===== src/rtl/fsmc_pkg.sv =====
// ============================================================================
// Module : fsmc_pkg
// Brief  : Shared widths, default bus timings, state encoding and helpers
//          for the FSMC-style multiplexed bus master.
// Rev    : 1.0 - initial release
// ============================================================================
`default_nettype none

package fsmc_pkg;

    localparam int AD_W   = 18;
    localparam int DATA_W = 16;

    localparam int unsigned ADDSET_DEF  = 5;
    localparam int unsigned ADDHLD_DEF  = 4;
    localparam int unsigned DATAST_DEF  = 10;
    localparam int unsigned DHOLD_DEF   = 3;
    localparam int unsigned BUSTURN_DEF = 2;

    typedef enum logic [2:0] {
        ST_IDLE  = 3'd0,
        ST_ADDR  = 3'd1,
        ST_AHOLD = 3'd2,
        ST_DATA  = 3'd3,
        ST_DHOLD = 3'd4,
        ST_TURN  = 3'd5
    } state_t;

    // Timer reload value for a phase of 'cycles' length; 0 is treated as 1.
    function automatic logic [7:0] phase_load(input int unsigned cycles);
        if (cycles <= 1)
            return 8'd0;
        else if (cycles >= 256)
            return 8'd255;
        return 8'(cycles - 1);
    endfunction

endpackage

`default_nettype wire


===== src/rtl/fsmc_phase_timer.sv =====
// ============================================================================
// Module : fsmc_phase_timer
// Brief  : 8-bit loadable down-counter with hold; tc is high at count zero.
// Rev    : 1.0 - initial release
// ============================================================================
`default_nettype none

module fsmc_phase_timer (
    input  logic       clk,
    input  logic       reset,
    input  logic       load,
    input  logic [7:0] load_val,
    input  logic       hold,
    output logic       tc
);

    logic [7:0] count;

    always_ff @(posedge clk) begin
        if (reset)
            count <= 8'd0;
        else if (load)
            count <= load_val;
        else if (!hold && count != 8'd0)
            count <= count - 8'd1;
    end

    assign tc = (count == 8'd0);

endmodule

`default_nettype wire


===== src/rtl/fsmc_master.sv =====
// ============================================================================
// Module : fsmc_master
// Brief  : Multiplexed-AD asynchronous bus master (NADV/NWE/NOE strobes).
//          Optional wait input enabled by defining FSMC_MASTER_NWAIT_EN.
// Rev    : 1.0 - initial release
// ============================================================================
`default_nettype none

module fsmc_master
    import fsmc_pkg::*;
#(
    parameter int unsigned ADDSET  = ADDSET_DEF,
    parameter int unsigned ADDHLD  = ADDHLD_DEF,
    parameter int unsigned DATAST  = DATAST_DEF,
    parameter int unsigned DHOLD   = DHOLD_DEF,
    parameter int unsigned BUSTURN = BUSTURN_DEF
) (
    input  logic              clk,
    input  logic              reset,
    input  logic              req,
    input  logic              wr,
    input  logic [AD_W-1:0]   addr,
    input  logic [DATA_W-1:0] wdata,
    output logic              ready,
    output logic              done,
    output logic [DATA_W-1:0] rdata,
    output logic              rvalid,
    output logic              NADV,
    output logic              NWE,
    output logic              NOE,
    output logic [AD_W-1:0]   ad_o,
    output logic              ad_oe,
    input  logic [AD_W-1:0]   ad_i
`ifdef FSMC_MASTER_NWAIT_EN
    ,
    input  logic              NWAIT
`endif
);

    state_t            state;
    state_t            next_state;
    logic              wr_q;
    logic [AD_W-1:0]   addr_q;
    logic [DATA_W-1:0] wdata_q;
    logic              accept;
    logic              hold;
    logic              tc;
    logic              phase_end;
    logic              load;
    logic [7:0]        load_val;
    logic [AD_W-1:0]   txn_addr;
    logic [AD_W-1:0]   txn_data;
    logic              nadv_d;
    logic              nwe_d;
    logic              noe_d;
    logic              oe_d;
    logic [AD_W-1:0]   ad_d;
    logic              unused_ad_hi;

    assign ready     = (state == ST_IDLE);
    assign accept    = ready && req;
    assign txn_addr  = accept ? addr : addr_q;
    assign txn_data  = {{(AD_W-DATA_W){1'b0}}, wdata_q};
    assign unused_ad_hi = ^ad_i[AD_W-1:DATA_W];

`ifdef FSMC_MASTER_NWAIT_EN
    logic [1:0] nwait_sync;

    always_ff @(posedge clk) begin
        if (reset)
            nwait_sync <= 2'b11;
        else
            nwait_sync <= {nwait_sync[0], NWAIT};
    end

    // A low wait level only stretches the data strobe phase.
    assign hold = (state == ST_DATA) && !nwait_sync[1];
`else
    assign hold = 1'b0;
`endif

    assign phase_end = tc && !hold;
    assign load      = (next_state != state);

    always_comb begin
        next_state = state;
        case (state)
            ST_IDLE:  if (req)       next_state = ST_ADDR;
            ST_ADDR:  if (phase_end) next_state = ST_AHOLD;
            ST_AHOLD: if (phase_end) next_state = ST_DATA;
            ST_DATA:  if (phase_end) next_state = ST_DHOLD;
            ST_DHOLD: if (phase_end) next_state = ST_TURN;
            ST_TURN:  if (phase_end) next_state = ST_IDLE;
            default:                 next_state = ST_IDLE;
        endcase
    end

    always_comb begin
        load_val = 8'd0;
        case (next_state)
            ST_ADDR:  load_val = phase_load(ADDSET);
            ST_AHOLD: load_val = phase_load(ADDHLD);
            ST_DATA:  load_val = phase_load(DATAST);
            ST_DHOLD: load_val = phase_load(DHOLD);
            ST_TURN:  load_val = phase_load(BUSTURN);
            default:  load_val = 8'd0;
        endcase
    end

    // Strobe/AD values are decoded from next_state so the registered pins line up with state.
    always_comb begin
        nadv_d = 1'b1;
        nwe_d  = 1'b1;
        noe_d  = 1'b1;
        oe_d   = 1'b0;
        ad_d   = '0;
        case (next_state)
            ST_ADDR: begin
                nadv_d = 1'b0;
                oe_d   = 1'b1;
                ad_d   = txn_addr;
            end
            ST_AHOLD: begin
                ad_d = txn_addr;
                oe_d = wr_q || (state != ST_AHOLD);
            end
            ST_DATA: begin
                if (wr_q) begin
                    nwe_d = 1'b0;
                    oe_d  = 1'b1;
                    ad_d  = txn_data;
                end else begin
                    noe_d = 1'b0;
                end
            end
            ST_DHOLD: begin
                if (wr_q) begin
                    oe_d = 1'b1;
                    ad_d = txn_data;
                end
            end
            default: begin
                oe_d = 1'b0;
            end
        endcase
    end

    always_ff @(posedge clk) begin
        if (reset) begin
            state   <= ST_IDLE;
            NADV    <= 1'b1;
            NWE     <= 1'b1;
            NOE     <= 1'b1;
            ad_oe   <= 1'b0;
            ad_o    <= '0;
            done    <= 1'b0;
            rvalid  <= 1'b0;
            rdata   <= '0;
            wr_q    <= 1'b0;
            addr_q  <= '0;
            wdata_q <= '0;
        end else begin
            state  <= next_state;
            NADV   <= nadv_d;
            NWE    <= nwe_d;
            NOE    <= noe_d;
            ad_oe  <= oe_d;
            ad_o   <= ad_d;
            done   <= (state == ST_DHOLD) && phase_end;
            rvalid <= (state == ST_DATA) && phase_end && !wr_q;
            if (accept) begin
                wr_q    <= wr;
                addr_q  <= addr;
                wdata_q <= wdata;
            end
            if ((state == ST_DATA) && phase_end && !wr_q)
                rdata <= ad_i[DATA_W-1:0];
        end
    end

    fsmc_phase_timer u_timer (
        .clk      (clk),
        .reset    (reset),
        .load     (load),
        .load_val (load_val),
        .hold     (hold),
        .tc       (tc)
    );

endmodule

`default_nettype wire


===== config.mk =====
export PLATFORM = ihp-sg13g2
export DESIGN_NAME = fsmc_master
export DESIGN_NICKNAME = d
export VERILOG_FILES = /design/src/rtl/fsmc_pkg.sv /design/src/rtl/fsmc_phase_timer.sv /design/src/rtl/fsmc_master.sv
export SDC_FILE = /design/constraint.sdc
export NUM_CORES = 1
export LEC_CHECK = 0
export ABC_AREA = 1
export ABC_CLOCK_PERIOD_IN_PS = 1840
export BUFFER_PORTS_ARGS = -buffer_cell sg13g2_buf_2
export CAP_MARGIN = 20
export CORE_UTILIZATION = 45
export CTS_BUF_LIST = sg13g2_buf_4 sg13g2_buf_8
export DETAILED_ROUTE_END_ITERATION = 10
export GPL_TIMING_DRIVEN = 0
export PLACE_DENSITY = 0.7
export SYNTH_ARGS = -nofsm -noshare
export SYNTH_HDL_FRONTEND = slang
export SYNTH_SLANG_ARGS = --single-unit

===== constraint.sdc =====
create_clock -name clk -period 1.84 [get_ports clk]
set_clock_uncertainty 0.2 [all_clocks]
set_input_delay 0.276 -clock clk [delete_from_list [all_inputs] [get_ports clk]]
set_output_delay 0.276 -clock clk [all_outputs]
set_load 0.005 [all_outputs]

==> flow_metrics.env, run 1 <==
export IMPL_hold_path_class="reg -> reg"
export IMPL_gp_congestion=0.536
export IMPL_synth_top_area_share_pct=60.0
export IMPL_maxCapViolCount=0
export IMPL_metal4_usage_pct=0.0533
export IMPL_grt_overflow=0
export IMPL_n_antenna_cell=0
export IMPL_rows=32
export IMPL_port_buffers=93
export IMPL_synth_area_um2=7020
export IMPL_top_level_ports=97
export IMPL_synth_largest_area_cell="dfrbpq_1"
export IMPL_drc_errors=0
export IMPL_cts_made_buffers=17
export IMPL_core_um2=15000
export IMPL_finalHoldViolations=0
export IMPL_first_global_vias=3791
export IMPL_maxSlewViolCount=0
export IMPL_crit_fanout=8
export IMPL_rsz0062_at_grt="yes"
export IMPL_final_common_cell="buf_2"
export IMPL_grt_usage_pct=8.69
export IMPL_fillers=720
export IMPL_setup_slack_ps=-75.1
export IMPL_ys_flop_type="dfrbpq_1"
export IMPL_ys_warnings_count=1
export IMPL_die_x_um=160
export IMPL_slew_headroom_pct=87.5
export IMPL_worst_slew_pin_slew_ps=314
export IMPL_start_kind="register"
export IMPL_cts_tree="done"
export IMPL_ys_ff_latch=86
export IMPL_drv_fanout=1
export IMPL_most_common_layout_cells="buf_2, tiehi, dfrbpq_1"
export IMPL_die_area_um2=25600
export IMPL_period_share_pct=104
export IMPL_crit_arrival_ps=1930
export IMPL_clk_pin_slew_ps=30
export IMPL_antenna_found_initial=0
export IMPL_ant_nets=0
export IMPL_placed_area_um2=8640
export IMPL_violations="fanout limit, setup timing"
export IMPL_vias=3741
export IMPL_clock_latency_ps=340
export IMPL_start_util_pct=46.7
export IMPL_layout_min_cycle_time_ps=1920
export IMPL_synth_area_leaders="dfrbpq_1, a21oi_1, o21ai_1, nand2b_1, inv_1"
export IMPL_cp_end_kind="register"
export IMPL_avgSynthCellArea_um2=16.7
export IMPL_startpoint="u_timer.count[0]$_SDFFE_PP0P_"
export IMPL_dp_worst_setup_slack_ps=-542
export IMPL_reg2reg_depth=16
export IMPL_drt_pass1_iterations=4
export IMPL_grt_pass1_wl_um=25200
export IMPL_setup_viol=25
export IMPL_fmax_ghz=0.522
export IMPL_ys_types=23
export IMPL_cts_sinks=86
export IMPL_drive_gt1_share_pct=26.1
export IMPL_grt_max_degree=17
export IMPL_htreeDepth=4
export IMPL_reg2reg_from="u_timer.count[0]$_SDFFE_PP0P_"
export IMPL_hp_start="wdata_q[4]$_SDFFE_PP0P_"
export IMPL_metal3_usage_pct=12.5
export IMPL_routed_wl_um=16500
export IMPL_grt_metal2_usage_pct=23.5
export IMPL_clock_path_buffers=2
export IMPL_die_h_um=160
export IMPL_crit_type="reg -> reg"
export IMPL_leakage_nw=350
export IMPL_final_cell_area_um2=10700
export IMPL_cts_root_buf="buf_4"
export IMPL_cp_required_ps=1850
export IMPL_ys_seq_area_share_pct=60.0
export IMPL_n_tap_cell=0
export IMPL_hold_path_depth=2
export IMPL_ir_drop_uv=13000
export IMPL_wl_per_cell_um=22.3
export IMPL_dp_hpwl_um=11400
export IMPL_top_usage_layer="Metal2"
export IMPL_syn_to_final_growth_pct=51.8
export IMPL_synth_cells=419
export IMPL_drt_initial_drc_count=258
export IMPL_status="finished with violations"
export IMPL_nets=790
export IMPL_power_density_nw_per_um2=706
export IMPL_viasPerCell=5.04
-- cell usage after synthesis (all sizes together) (2+ instances only) --
master,instances
o21ai,53
nand2,41
a21oi,60
nor2b,6
nand2b,33
nand3,14
dfrbpq,86
nor3,7
xnor2,2
nor2,39
buf,22
inv,52
-- through the flow --
stage,TNS (ps),power (W),std cells,hold slack (ps),utilization (%)
3_5_place_dp,-10820,0.00525,619,81.9,57.4
6_report,-1110,0.00753,742,88.3,70.8
3_3_place_gp,-214,0.00512,597,76.7,56.4
5_1_grt,-5250,0.00792,742,108,70.8
2_1_floorplan,0,0.00463,504,56.8,-
4_1_cts,-0.181,0.00699,727,85.7,68.6
-- cell families (layout without fill, tap and decap cells) --
| kind of cell | after synthesis | after routing | share of synthesized area (%) |
|---|---|---|---|
| xor+xnor | 3 | 3 | 0.621 |
| flops | 86 | 86 | 60.0 |
| compound gates | 114 | 114 | 15.1 |
| simple gates | 141 | 141 | 17.0 |
| buf+inv | 74 | 312 | 7.11 |
| other cells | 1 | 86 | 0.103 |
-- report_power, final --
part / switching, W / internal (W)
combinational: 0.00155 / 0.00152
sequential: 0.000123 / 0.00316
clock: 0.000492 / 0.000672
total: 0.00217 / 0.00536
-- state kept, by name, summed over array words and instances, names as in the netlist, 3 cells and up --
| name | flops |
|---|---|
| state | 3 |
| rdata | 16 |
| addr_q | 18 |
| ad_o | 18 |
| wdata_q | 16 |
| u_timer.count | 8 |
-- path summary, 6_finish.rpt --
| check | to | slack, ps |
|---|---|---|
| setup / recovery | ad_o[11]$_SDFF_PP0_ | -80 |
| hold / removal | wdata_q[4]$_SDFFE_PP0P_ | 90 |
| setup reg to reg | ad_o[11]$_SDFF_PP0_ | -80 |
| hold reg to reg | wdata_q[4]$_SDFFE_PP0P_ | 90 |
-- cell type report --
cell class / count / area [um2] / area share, %
flip-flops and latches: 86 / 4220 / 39.6
multi-input cells: 258 / 2430 / 22.9
repair buffers: 211 / 2390 / 22.4
tie cells: 86 / 624 / 5.86
clock buffers: 17 / 392 / 3.68
inverters: 52 / 301 / 2.83
plain buffers: 22 / 241 / 2.26
clock inverters: 10 / 54.4 / 0.511
-- repair_timing --
action | in CTS | in global routing
hold buffers | 52 | 0
gates resized for setup | 32 | 48
cloned | 0 | 0
endpoints found under the setup margin | 43 | 57
setup buffers | 30 | 20
endpoints found under the hold margin | 53 | 0
pin swaps | 8 | 31
-- worst max-delay path, stage by stage, from the launching register on --
cell,delay [ps]
dfrbpq_2,190
nor2_2,60
nand3_1,130
buf_2,130
nor3_2,140
buf_1,110
nand3_1,120
nand2_1,90
nor2_2,60
nor2_2,100
buf_2,90
nor2_2,30
nand2_2,40
nand2_2,70
buf_8,100
buf_16,80
a21oi_2,60
-- per-layer routing --
layer / wire length [um] / vias up
Metal2: 9310 / 1660
Metal1: - / 1969
Metal4: 646 / 2
Metal3: 6580 / 110
Metal5: 9 / -
No activity file was read; power rests on OpenSTA's default activity.
==> run 2, diff against run 1 <==
--- a/config.mk
+++ b/config.mk
@@ -5,7 +5,6 @@
 export SDC_FILE = /design/constraint.sdc
 export NUM_CORES = 1
 export LEC_CHECK = 0
-export ABC_AREA = 1
 export ABC_CLOCK_PERIOD_IN_PS = 1840
 export BUFFER_PORTS_ARGS = -buffer_cell sg13g2_buf_2
 export CAP_MARGIN = 20
==> run 2 against run 1 <==
Register-to-register slack better by 210 ps. Non-clock buffer count shrank 53. Clock power barely moved. The flow finishes with violations (fanout limit). Worst setup slack improved by 210 ps. Total power down 27%. Routed wire length down 13%.
==> flow_metrics.env, run 2 <==
export IMPL_cts_made_buffers=17
export IMPL_vias=3252
export IMPL_drt_pass1_iterations=6
export IMPL_die_area_um2=25500
export IMPL_clk_pin_slew_ps=40
export IMPL_most_common_layout_cells="buf_2, dfrbpq_1, tiehi"
export IMPL_cts_root_buf="buf_4"
export IMPL_clock_path_buffers=2
export IMPL_htreeDepth=4
export IMPL_synth_top_area_share_pct=60.1
export IMPL_whs_ps=24.6
export IMPL_power_density_nw_per_um2=561
export IMPL_wl_metal4_um=202
export IMPL_drc_errors=0
export IMPL_finalHoldViolations=0
export IMPL_avgSynthCellArea_um2=18.1
export IMPL_drv_fanout=1
export IMPL_ys_seq_area_share_pct=60.1
export IMPL_start_util_pct=46.6
export IMPL_wl_metal2_um=7730
export IMPL_synth_area_um2=7010
export IMPL_yosys_top_cells_count="dfrbpq_1, nand2_1, a21oi_1"
export IMPL_placed_area_um2=8620
export IMPL_rsz0062_at_grt="no"
export IMPL_ys_ff_latch=86
export IMPL_crit_fanout=8
export IMPL_syn_to_final_growth_pct=39.2
export IMPL_nets=705
export IMPL_clock_latency_ps=330
export IMPL_gp_congestion=0.555
export IMPL_violations="fanout limit"
export IMPL_fmax_ghz=0.587
export IMPL_cp_required_ps=1840
export IMPL_drive_gt1_share_pct=22.8
export IMPL_cts_tree="done"
export IMPL_worst_slew_pin_slew_ps=253
export IMPL_antenna_found_initial=0
export IMPL_hold_path_class="in -> reg"
export IMPL_core_um2=15000
export IMPL_grt_max_degree=17
export IMPL_rows=32
export IMPL_layout_min_cycle_time_ps=1700
export IMPL_period_share_pct=92.6
export IMPL_cts_sinks=86
export IMPL_dp_hpwl_um=11000
export IMPL_routed_wl_um=14500
export IMPL_ys_warnings_count=1
export IMPL_ant_nets=0
export IMPL_maxCapViolCount=0
export IMPL_ys_flop_type="dfrbpq_1"
export IMPL_crit_type="reg -> reg"
export IMPL_slew_headroom_pct=89.9
export IMPL_status="finished with violations"
export IMPL_first_global_vias=3473
export IMPL_wl_per_cell_um=22.0
export IMPL_yosysMostFrequentCell="dfrbpq_1"
export IMPL_setup_viol=0
export IMPL_fillers=767
export IMPL_fin_util_pct=64.9
export IMPL_port_buffers=93
export IMPL_drt_initial_drc_count=176
export IMPL_grt_overflow=0
export IMPL_grt_pass1_wl_um=22900
export IMPL_n_tap_cell=0
export IMPL_viasPerCell=4.95
export IMPL_maxSlewViolCount=0
export IMPL_ir_drop_uv=9560
export IMPL_die_h_um=160
export IMPL_synth_cells=387
export IMPL_synth_area_leaders="dfrbpq_1, nand2_1, mux2_1, a21oi_1, o21ai_1"
export IMPL_crit_arrival_ps=1710
export IMPL_final_cell_area_um2=9760
export IMPL_cp_end_kind="register"
export IMPL_top_level_ports=97
export IMPL_largestRegisters="ad_o x18, addr_q x18"
export IMPL_grt_usage_pct=7.87
export IMPL_ys_types=28
export IMPL_final_common_cell="buf_2"
export IMPL_synth_largest_area_cell="dfrbpq_1"
export IMPL_die_x_um=160
export IMPL_leakage_nw=389
export IMPL_metal3_length_um=6520
export IMPL_n_antenna_cell=0
export IMPL_start_kind="register"
## run 2: cell types whose count changed in the layout (fill, tap and decap cells not counted), moves of 9 or more
| cell | before | now |
|---|---|---|
| o21ai_1 | 53 | 23 |
| nand2b_1 | 33 | 6 |
| nand2_1 | 24 | 79 |
| buf_1 | 61 | 36 |
| nor2_1 | 26 | 16 |
| nor2b_1 | 2 | 18 |
| inv_1 | 58 | 32 |
| dlygate4sd3_1 | 52 | 36 |
| nand3_1 | 14 | 5 |
| a21oi_1 | 44 | 33 |
| mux2_1 | 0 | 18 |
| nor2_2 | 13 | 0 |
## run 2: cells by family (layout without fill, tap and decap cells)
| family | Yosys count | after routing | synth area share, % |
|---|---|---|---|
| other | 1 | 86 | 0.104 |
| AOI/OAI and AO/OA | 72 | 72 | 10.3 |
| DFF | 86 | 86 | 60.1 |
| buffers and inverters | 44 | 229 | 4.38 |
| muxes | 18 | 18 | 4.66 |
| and+or+nand+nor | 161 | 161 | 19.4 |
| xor gates and xnor gates | 5 | 5 | 1.04 |
## run 2: through the flow
stage / cells / setup WS (ps) / setup TNS (ps) / total power, W
final: 657 / 137 / 0 / 0.00547
after global routing: 657 / 8.36 / 0 / 0.00574
after CTS: 652 / 1.33 / 0 / 0.00546
after detailed placement: 586 / -261 / -6290 / 0.00423
after global placement: 565 / 30.4 / 0 / 0.00415
after floorplan: 472 / 314 / 0 / 0.00383
## run 2: layout make-up
type / count / area [um2] / area share [%]
flip-flops and latches: 86 / 4210 / 43.2
inverters: 22 / 120 / 1.23
clock buffers: 17 / 392 / 4.02
plain buffers: 22 / 194 / 1.99
multi-input cells: 256 / 2490 / 25.6
repair buffers: 158 / 1670 / 17.1
tie cells: 86 / 624 / 6.40
clock inverters: 10 / 54.4 / 0.558
## run 2: report_power, final
part           switching (W)  total [W]  internal (W)
sequential         0.0000981    0.00304       0.00294
combinational       0.000666    0.00128      0.000617
clock               0.000481    0.00115      0.000671
## run 2: layer usage
layer	track usage [%]	share of wire [%]	vias to the layer above
Metal5	0	0.097	-
Metal4	0	1.4	2
Metal3	12.4	45	45
Metal2	20.0	53	1424
Metal1	-	-	1781
## run 2: worst paths after layout
kind                    startpoint                        to  depth (start not counted)  slack, ps
max            state[2]$_SDFF_PP0_  wdata_q[12]$_SDFFE_PP0P_                         10        140
max reg2reg    state[2]$_SDFF_PP0_  wdata_q[12]$_SDFFE_PP0P_                         10        140
min                        addr[1]      addr_q[1]$_SDFF_PP0_                          3         20
min reg2reg  rdata[2]$_SDFFE_PP0P_     rdata[2]$_SDFFE_PP0P_                          2         90
## run 2: what timing repair did
action | CTS | global route
pin swaps | 2 | 4
resized for setup | 4 | 9
endpoints found under the setup margin | 44 | 35
setup buffers | 3 | 5
hold buffers | 36 | 0
hold endpoints to repair | 36 | 0
## run 2: worst max-delay path: stages (launching register included)
cell,delay [ps]
dfrbpq_1,240
nor3_2,140
and2_1,120
buf_2,100
buf_4,130
buf_1,120
buf_4,140
buf_2,90
buf_2,120
nand2_1,90
a21oi_1,70
